==> src/rtl/response_misr_checker_pkg.sv <==
// Shared definitions for the response MISR checker: FSM encoding, default
// polynomial/seed and the signature next-state function.
package response_misr_checker_pkg;

    localparam logic [1:0] ST_IDLE  = 2'd0;
    localparam logic [1:0] ST_RUN   = 2'd1;
    localparam logic [1:0] ST_CHECK = 2'd2;
    localparam logic [1:0] ST_DONE  = 2'd3;

    localparam logic [15:0] DEF_POLY = 16'h1021;
    localparam logic [15:0] DEF_SEED = 16'hFFFF;

    // Widest signature the shared step function supports.
    localparam int MAX_W = 64;

    // One MISR step for a signature of sig_w bits (sig_w < MAX_W): shift left,
    // fold the outgoing MSB back through poly, then xor in the data word.
    function automatic logic [MAX_W-1:0] misr_step(
        input logic [MAX_W-1:0] sig,
        input logic [MAX_W-1:0] poly,
        input logic [MAX_W-1:0] din,
        input int               sig_w
    );
        logic [MAX_W-1:0] mask;
        logic [MAX_W-1:0] msb_vec;
        logic [MAX_W-1:0] shifted;
        mask    = (64'd1 << sig_w) - 64'd1;
        msb_vec = sig >> (sig_w - 1);
        shifted = (sig << 1) & mask;
        return (shifted ^ (msb_vec[0] ? poly : '0) ^ din) & mask;
    endfunction

endpackage

==> src/rtl/response_misr_checker_misr_reg.sv <==
// Signature register: async reset to SEED, synchronous re-seed on load,
// one MISR step per shift.
module misr_reg
    import response_misr_checker_pkg::*;
#(
    parameter int               SIG_W = 16,
    parameter int               W     = 3,
    parameter logic [SIG_W-1:0] POLY  = SIG_W'(DEF_POLY),
    parameter logic [SIG_W-1:0] SEED  = SIG_W'(DEF_SEED)
) (
    input  logic             clock,
    input  logic             reset,
    input  logic             load,
    input  logic             shift,
    input  logic [W-1:0]     din,
    output logic [SIG_W-1:0] sig
);

    logic [SIG_W-1:0] r_sig;
    logic [MAX_W-1:0] w_full;
    logic [SIG_W-1:0] w_next;
    logic             w_unused_hi;

    assign w_full      = misr_step(MAX_W'(r_sig), MAX_W'(POLY), MAX_W'(din), SIG_W);
    assign w_next      = w_full[SIG_W-1:0];
    // Bits above SIG_W are masked to zero by the step function.
    assign w_unused_hi = ^w_full[MAX_W-1:SIG_W];

    always_ff @(posedge clock or posedge reset) begin
        if (reset) begin
            r_sig <= SEED;
        end else if (load) begin
            r_sig <= SEED;
        end else if (shift) begin
            r_sig <= w_next;
        end
    end

    assign sig = r_sig;

endmodule

==> config.mk <==
export PLATFORM = ihp-sg13g2
export DESIGN_NAME = misr_reg
export DESIGN_NICKNAME = d
export VERILOG_FILES = /design/src/rtl/response_misr_checker_pkg.sv /design/src/rtl/response_misr_checker_misr_reg.sv
export SDC_FILE = /design/constraint.sdc
export NUM_CORES = 1
export LEC_CHECK = 0
export ABC_AREA = 1
export BUFFER_PORTS_ARGS = -buffer_cell sg13g2_buf_2
export CORE_AREA = 18 18 81 84
export CTS_BUF_LIST = sg13g2_buf_16
export CTS_CLUSTER_SIZE = 5
export DETAILED_ROUTE_END_ITERATION = 8
export DIE_AREA = 0 0 99 102
export PLACE_DENSITY = 0.66
export SLEW_MARGIN = 10
export SYNTH_ARGS = -nofsm -noshare
export SYNTH_HDL_FRONTEND = slang
export SYNTH_SLANG_ARGS = --single-unit
==> constraint.sdc <==
create_clock -name clock -period 1.6 [get_ports clock]
set_clock_uncertainty 0.1 [all_clocks]
set_input_delay 0.24 -clock clock [delete_from_list [all_inputs] [get_ports clock]]
set_output_delay 0.24 -clock clock [all_outputs]
set_load 0.05 [all_outputs]
==> results.toml, run 1 <==
[outcome]
status = "finished clean"

[sta]
period_minus_slack_ps = 915
min_period_over_period_pct = 57.2
finalMaxSlewViolations = 0
max_slew.worst_pin.slew_ps = 232
setup_viol = 0
setup_slack_ps = 685
hold_violations = 0
fmaxAchievable_mhz = 1090
fanout_violations = 0
rsz0062_at_grt = "no"
setup_tns_ps = 0
slew_headroom_pct = 90.7

[drt]
antenna_left = 0
via_per_inst = 5.36
wirelength_microns = 2400
dr.first_iter.drc_count = 40
dr.pass1.iters = 4
vias = 590
wire_per_inst_microns = 21.8
drc_errors = 0

[layout]
area_growth_pct = 30.6
multi_input_area_sq_um = 399
fin_util_pct = 43.5
diodes = 0
final_cells = 110
seq_area_sq_um = 784
fill_cells = 258
finalNetCount = 119
drive_above_1_share_pct = 27.3
largest_reg_flops = 16

[power]
power.total_mw = 1.23
power_leakage_nw = 150
ir_worst_vdd_mv = 2.72
power.density_nw_per_um2 = 706

[clock_network]
cts_tree = "built"
path_clk_slew_ps = 20
clk_latency_ps = 130
cts_setup_buffers = 0
cts_buffers = 5
cts_resized = 0
clockBufferDepth = 2
clockRootBuffer = "buf_16"
cts_sinks = 16
hold_buffers = 0
cts.htree.levels = 2

[logic_synthesis]
synth_compound_area_share_pct = 7.47
synthMuxAreaShare_pct = 0
syn_area_sq_um = 1340
ys_seq_elements = 16
syn_nets = 88
yosys.area.top_type = "dfrbpq_1"
yosys_warnings = 1
synth_xor_area_share_pct = 5.43
synthSimpleGateAreaFrac_pct = 17.0
syn_inst = 81
synth_ff_type = "dfrbpq_1"
ys_seq_area_share_pct = 58.7
synth_comb_area_leader = "simple AND/OR/NAND/NOR gates"
avgSynthCellArea_sq_um = 16.5
ys_types = 11
synth_common_cells = "inv_1 (18), nand2_1 (18), dfrbpq_1 (16)"
synthTopCellsByArea = "dfrbpq_1 (59%), nand2_1 (9.8%), o21ai_1 (7.5%), inv_1 (7.3%), nand3_1 (5.4%)"
synth.top_cell.area_share_pct = 58.7

[place]
port_buffers = 22
place.gp.congestion = 0.474
post-place-cells = 105
place_hpwl_microns = 1940
post-place-ws_ps = 577

[critical_path]
critPathMaxFanout = 4
worstPathRequired_ps = 1260
crit_path_end_kind = "primary output"
criticalPathCategory = "flip-flop to primary output"
crit_arrival_ps = 570
critPathLaunchType = "flip-flop"

[floorplan]
rows = 17
dieWidth_microns = 99
io_pins = 23
core_sq_um = 4010
num_tap_cells = 0
start_util_pct = 33.3
dieArea_sq_um = 10100
die_h_microns = 102

[global_route]
grtUsageTotal_pct = 3.63
grt_pass1_vias = 637
grt_start_max_net_pins = 9
grt-ovfl-total = 0
grt_pass1_wl_microns = 3850
antenna_found_initial = 0

[job]
max_cap_violations = 0

[worst_hold_path]
min_path_type = "flip-flop to flip-flop"
==> critical path: stages (launching register included) <==
cell      delay, ps
dfrbpq_1        220
inv_1            80
buf_2           150
==> path summary, 6_finish.rpt <==
check / start / endpoint / slack, ps / cells after the start
worst max-delay path: sig[15]$_DFFE_PP1P_ / sig[15] / 690 / 2
worst min-delay path: sig[3]$_DFFE_PP1P_ / sig[4]$_DFFE_PP1P_ / 190 / 2
worst max register to register: sig[15]$_DFFE_PP1P_ / sig[12]$_DFFE_PP1P_ / 950 / 3
worst min register to register: sig[3]$_DFFE_PP1P_ / sig[4]$_DFFE_PP1P_ / 190 / 2
max in group asynchronous: reset / sig[3]$_DFFE_PP1P_ / 880 / 3
min in group asynchronous: reset / sig[6]$_DFFE_PP1P_ / 230 / 2
==> cells by family (layout without fill, tap and decap cells) <==
kind of cell	count (synthesis)	in the layout
buffers and inverters	21	50
AOI/OAI and AO/OA	11	11
DFF	16	16
xor gates and xnor gates	5	5
and+or+nand+nor	28	28
==> area by class of cell <==
| class | count | share of cell area (%) |
|---|---|---|
| multi-input cells | 44 | 22.9 |
| clock buffers | 5 | 13.0 |
| flip-flops and latches | 16 | 45.0 |
| inverters | 19 | 6.04 |
| repair buffers | 26 | 13.1 |
==> report_power, final <==
group,switching (mW),internal (mW),total [mW]
Combinational,0.0525,0.0223,0.0749
Sequential,0.00661,0.561,0.567
Clock,0.135,0.453,0.588
==> per-stage QoR <==
| step | hold slack, ps | instance area, sq um |
|---|---|---|
| detailed placement | 179 | 1520 |
| floorplan | 167 | 1340 |
| global route | 200 | 1740 |
| finish | 187 | 1740 |
| CTS | 185 | 1740 |
| global placement | 177 | 1520 |
==> placed cells by master, fill, tap and decap left out, drive strengths merged <==
cell type and n:
buf 31, dfrbpq 16, inv 19, nand2 18, nand3 8, nor2 1, nor2b 1, o21ai 11
xnor2 2, xor2 3
==> layer usage <==
metal | wire, microns | GRT usage [%] | share of wire [%] | up-vias
Metal1 | - | - | - | 318
Metal2 | 1200 | 8.32 | 50 | 262
Metal5 | 0 | 0 | 0 | -
Metal4 | 21 | 0 | 0.88 | 0
Metal3 | 1180 | 6.35 | 49 | 10
(Power assumes the default switching activity.)
==> inputs of run 2 (changes only) <==
==> constraint.sdc (replaced) <==
create_clock -name clock -period 0.95 [get_ports clock]
set_clock_uncertainty 0.1 [all_clocks]
set_input_delay 0.1425 -clock clock [delete_from_list [all_inputs] [get_ports clock]]
set_output_delay 0.1425 -clock clock [all_outputs]
set_load 0.05 [all_outputs]
==> results.toml, run 2 (synthesis gave the netlist of run 1 again) <==
[outcome]
status = "finished clean"

[global_route]
grt_pass1_vias = 599
grt_pass1_wl_microns = 3920
grt_start_max_net_pins = 9
antenna_found_initial = 0
grt-ovfl-total = 0
grtUsageTotal_pct = 3.73

[worst_hold_path]
worstHoldStart = "din[0]"
holdPathStages = 4
holdPathEnd = "sig[0]$_DFFE_PP1P_"
min_path_type = "input pin to flip-flop"

[critical_path]
worstPathRequired_ps = 710
crit_chain = "inv_1, buf_2"
criticalPathCategory = "flip-flop to primary output"
cp_slowest_cell = "dfrbpq_1"
critPathMaxFanout = 4
rr_worst_depth = 3
rrSetupSlack_ps = 280
critPathLaunchType = "flip-flop"
r2r-start = "sig[15]$_DFFE_PP1P_"
rr_endpoint = "sig[12]$_DFFE_PP1P_"
max_stage_delay_ps = 230
crit_arrival_ps = 580
crit_path_end_kind = "primary output"

[power]
power_leakage_nw = 151
power.density_nw_per_um2 = 1180
ir_worst_vdd_mv = 7.35
p_comb_share_pct = 6.1
pwr-share-clk_pct = 47.9
seq_power_share_pct = 46.0
p_sw_mw = 0.329
internal_power_mw = 1.75
swShare_pct = 15.9

[layout]
drive_above_1_share_pct = 28.8
largest_reg_flops = 16
fin_util_pct = 43.8
fill_cells = 249
finalNetCount = 120
final_cell_mix = "buf_2 (24), inv_1 (18), nand2_1 (18), dfrbpq_1 (16), o21ai_1 (11)"
final_common_cell = "buf_2"
diodes = 0
area_growth_pct = 31.4

[clock_network]
path_clk_slew_ps = 20
cts.htree.levels = 2
clockBufferDepth = 2
cts_buffers = 5
cts_sinks = 16
hold_buffers = 0
clockRootBuffer = "buf_16"
cts_resized = 0
cts_setup_buffers = 0
cts_tree = "built"
clk_latency_ps = 130

[floorplan]
dieArea_sq_um = 10100
start_util_pct = 33.3
io_pins = 23
core_sq_um = 4010
num_tap_cells = 0
rows = 17
die_h_microns = 102
dieWidth_microns = 99

[place]
place.gp.congestion = 0.472
post-place-ws_ps = 162
place_hpwl_microns = 2010
port_buffers = 22

[sta]
period_minus_slack_ps = 821
fanout_violations = 0
max_slew.worst_pin.slew_ps = 171
hold_violations = 0
fmaxAchievable_mhz = 1220
setup_viol = 0
slew_headroom_pct = 93.2
finalMaxSlewViolations = 0
fin_hold_ws_ps = 133
rsz0062_at_grt = "no"
setup_tns_ps = 0
setup_slack_ps = 129
min_period_over_period_pct = 86.4

[drt]
antenna_left = 0
wire_per_inst_microns = 22.4
dr.pass1.iters = 4
drc_errors = 0
wirelength_microns = 2480
vias = 567
dr.first_iter.drc_count = 41
via_per_inst = 5.11

[job]
max_cap_violations = 0
-- run 2: cell types whose count changed in the layout (fill, tap and decap cells not counted), sizes merged --
cell and delta:
buf +1
-- run 2: final cells by class --
type                            count  area [sq um]  share of cell area (%)
Clock buffer                        5           227                    12.9
Inverter                           19           105                    6.00
Sequential cell                    16           784                    44.7
Multi-Input combinational cell     44           399                    22.8
Timing Repair Buffer               27           240                    13.7
-- run 2: per-layer routing --
layer	vias up	track usage [%]	routed length (microns)
Metal2	242	9.21	1300
Metal3	3	6.02	1170
Metal1	322	-	-
Metal4	0	0	21
Metal5	-	0	0
-- run 2: how the worst max path moves through the flow --
stage | slack [ps] | start | cells past startpoint | end
after floorplan | 220 | shift | 5 | sig[11]$_DFFE_PP1P_
after global placement | 170 | shift | 4 | sig[13]$_DFFE_PP1P_
after detailed placement | 160 | load | 5 | sig[11]$_DFFE_PP1P_
after CTS | 120 | sig[15]$_DFFE_PP1P_ | 2 | sig[15]
after global routing | 100 | sig[15]$_DFFE_PP1P_ | 2 | sig[15]
final | 130 | sig[15]$_DFFE_PP1P_ | 2 | sig[15]
-- run 2: critical path, delay by kind of cell, from the launching register on --
kind     cells  cell delay (ps)
flops        1              230
buf+inv      2              210
-- run 2: power groups by stage --
stage	Sequential (mW)	Clock, mW	Combinational (mW)
3_3_place_gp	0.961	0	0.128
6_report	0.955	0.994	0.127
4_1_cts	0.956	1.01	0.130
2_1_floorplan	0.958	0	0.0931
3_5_place_dp	0.961	0	0.130
5_1_grt	0.958	1.03	0.140
-- run 2: stage by stage --
stage          instances  cell area [sq um]  power (mW)
2_1_floorplan         81               1340        1.05
3_3_place_gp         106               1530        1.09
3_5_place_dp         106               1530        1.09
4_1_cts              111               1750        2.09
5_1_grt              111               1750        2.13
6_report             111               1750        2.08
==> inputs of run 3 (changes only) <==
--- a/config.mk
+++ b/config.mk
@@ -5,14 +5,14 @@
 export SDC_FILE = /design/constraint.sdc
 export NUM_CORES = 1
 export LEC_CHECK = 0
-export ABC_AREA = 1
+export ABC_AREA = 0
 export BUFFER_PORTS_ARGS = -buffer_cell sg13g2_buf_2
 export CORE_AREA = 18 18 81 84
 export CTS_BUF_LIST = sg13g2_buf_16
 export CTS_CLUSTER_SIZE = 5
 export DETAILED_ROUTE_END_ITERATION = 8
 export DIE_AREA = 0 0 99 102
-export PLACE_DENSITY = 0.66
+export PLACE_DENSITY = 0.68
 export SLEW_MARGIN = 10
 export SYNTH_ARGS = -nofsm -noshare
 export SYNTH_HDL_FRONTEND = slang
==> results.toml, run 3 <==
[outcome]
status = "finished clean"

[drt]
dr.first_iter.drc_count = 31
antenna_left = 0
wl_metal2_microns = 1390
drc_errors = 0
wl_metal4_microns = 3
via_per_inst = 5.07
wire_per_inst_microns = 20.8
wirelength_microns = 2480
vias = 603
dr.pass1.iters = 2
metal3_length_microns = 1080

[layout]
diodes = 0
design_area_sq_um = 1850
largest_reg_flops = 16
drive_above_1_share_pct = 26.1
area_growth_pct = 31.3
final_common_cell = "buf_2"
finalNetCount = 128
final_cell_mix = "buf_2 (24), inv_1 (18), dfrbpq_1 (16), a21oi_1 (14)"

[logic_synthesis]
ys_seq_elements = 16
synth_ff_type = "dfrbpq_1"
synth.top_cell.area_share_pct = 55.7
syn_inst = 86
syn_area_sq_um = 1410
yosysMostFrequentCell = "inv_1"
yosys.area.top_type = "dfrbpq_1"
yosys_warnings = 1
ys_seq_area_share_pct = 55.7
ys_types = 13
syn_nets = 93
synth_common_cells = "inv_1 (18), dfrbpq_1 (16), a21oi_1 (14)"
synthTopCellsByArea = "dfrbpq_1 (56%), a21oi_1 (9.0%), nand2b_1 (7.1%), inv_1 (7.0%), nand2_1 (5.7%)"
avgSynthCellArea_sq_um = 16.4

[sta]
fanout_violations = 0
hold_violations = 0
finalMaxSlewViolations = 0
period_minus_slack_ps = 825
fmaxAchievable_mhz = 1210
setup_tns_ps = 0
min_period_over_period_pct = 86.8
setup_viol = 0
max_slew.worst_pin.slew_ps = 197
rsz0062_at_grt = "no"
slew_headroom_pct = 92.1

[critical_path]
cp_slowest_cell = "dfrbpq_1"
crit_path_end_kind = "primary output"
r2r-start = "sig[15]$_DFFE_PP1P_"
worstPathRequired_ps = 710
max_stage_delay_ps = 250
criticalPathCategory = "flip-flop to primary output"
crit_arrival_ps = 580
rrSetupSlack_ps = 190
crit_chain = "inv_1, buf_2"
rr_endpoint = "sig[12]$_DFFE_PP1P_"
critPathMaxFanout = 5
cp_top_family = "flip-flops"
cp_num_buf_inv = 2
rr_worst_depth = 3
critPathLaunchType = "flip-flop"

[global_route]
grt_start_max_net_pins = 9
grtUsageTotal_pct = 3.94
grt_pass1_vias = 628
grt-ovfl-total = 0
grt_pass1_wl_microns = 4040
antenna_found_initial = 0

[floorplan]
num_tap_cells = 0
core_sq_um = 4010
io_pins = 23
dieWidth_microns = 99
dieArea_sq_um = 10100
die_h_microns = 102
rows = 17
start_util_pct = 35.1

[power]
ir_worst_vdd_mv = 4.99
power_leakage_nw = 145
power.density_nw_per_um2 = 1130

[worst_hold_path]
worstHoldStart = "load"
holdPathStages = 2
holdPathEnd = "sig[3]$_DFFE_PP1P_"
min_path_type = "input pin to flip-flop"

[place]
port_buffers = 22
place_hpwl_microns = 1910
placed_area_sq_um = 1620
place.gp.congestion = 0.491

[clock_network]
cts_resized = 0
cts.htree.levels = 2
clockRootBuffer = "buf_16"
cts_tree = "built"
clockBufferDepth = 2
cts_setup_buffers = 0
path_clk_slew_ps = 20
cts_sinks = 16
clk_latency_ps = 130
hold_buffers = 0
cts_buffers = 5

[job]
max_cap_violations = 0
[run 3: cell count changes after synthesis, sizes merged]
cell / change
o21ai: -8
nor2: +1
nor2b: -1
inv: -1
nand2b: +11
mux2: +2
xor2: -1
nand3: -8
buf: +2
xnor2: +1
nand2: -7
a21oi: +14
[run 3: worst max path at each step]
stage	start	to	slack (ps)	depth (start not counted)
6_report	sig[15]$_DFFE_PP1P_	sig[15]	130	2
5_1_grt	sig[15]$_DFFE_PP1P_	sig[15]	70	2
2_1_floorplan	sig[12]$_DFFE_PP1P_	sig[12]$_DFFE_PP1P_	210	3
3_5_place_dp	shift	sig[12]$_DFFE_PP1P_	150	4
3_3_place_gp	shift	sig[12]$_DFFE_PP1P_	190	4
4_1_cts	sig[15]$_DFFE_PP1P_	sig[15]	110	2
[run 3: final cells by class]
type / instances / area, sq um
multi-input combinational: 48 / 464
inverter: 18 / 98.0
sequential: 16 / 784
fill: 247 / 2160
clock buffer: 5 / 227
timing repair buffer: 32 / 276
[run 3: cell families after synthesis]
family	share of synthesized area (%)
flip-flops	55.7
buffers and inverters	11.3
multiplexers	2.58
AND/OR/NAND/NOR	14.3
XOR/XNOR	5.15
AO/OA/AOI/OAI	11.0
[run 3: per-stage QoR]
stage / utilization, % / power [mW] / setup WS [ps] / std cells / hold WS, ps
4_1_cts: 46.1 / 2.11 / 111 / 119 / 78.4
5_1_grt: 46.1 / 2.15 / 65.1 / 119 / 85.0
3_3_place_gp: 40.5 / 1.10 / 186 / 114 / 181
6_report: 46.1 / 2.09 / 125 / 119 / 78.9
3_5_place_dp: 40.5 / 1.11 / 155 / 114 / 190
2_1_floorplan: - / 1.06 / 214 / 86 / 95.2
[run 3: metal layers]
layer,part of all wire [%],global-route usage (%),vias up
Metal5,0,0,-
Metal2,56,10.0,257
Metal1,-,-,344
Metal3,44,6.13,2
Metal4,0.12,0,0
[run 3: power by group]
part	switching (mW)	internal, mW
registers	0.0121	0.943
logic	0.0900	0.0524
clock network	0.231	0.764
total	0.333	1.76
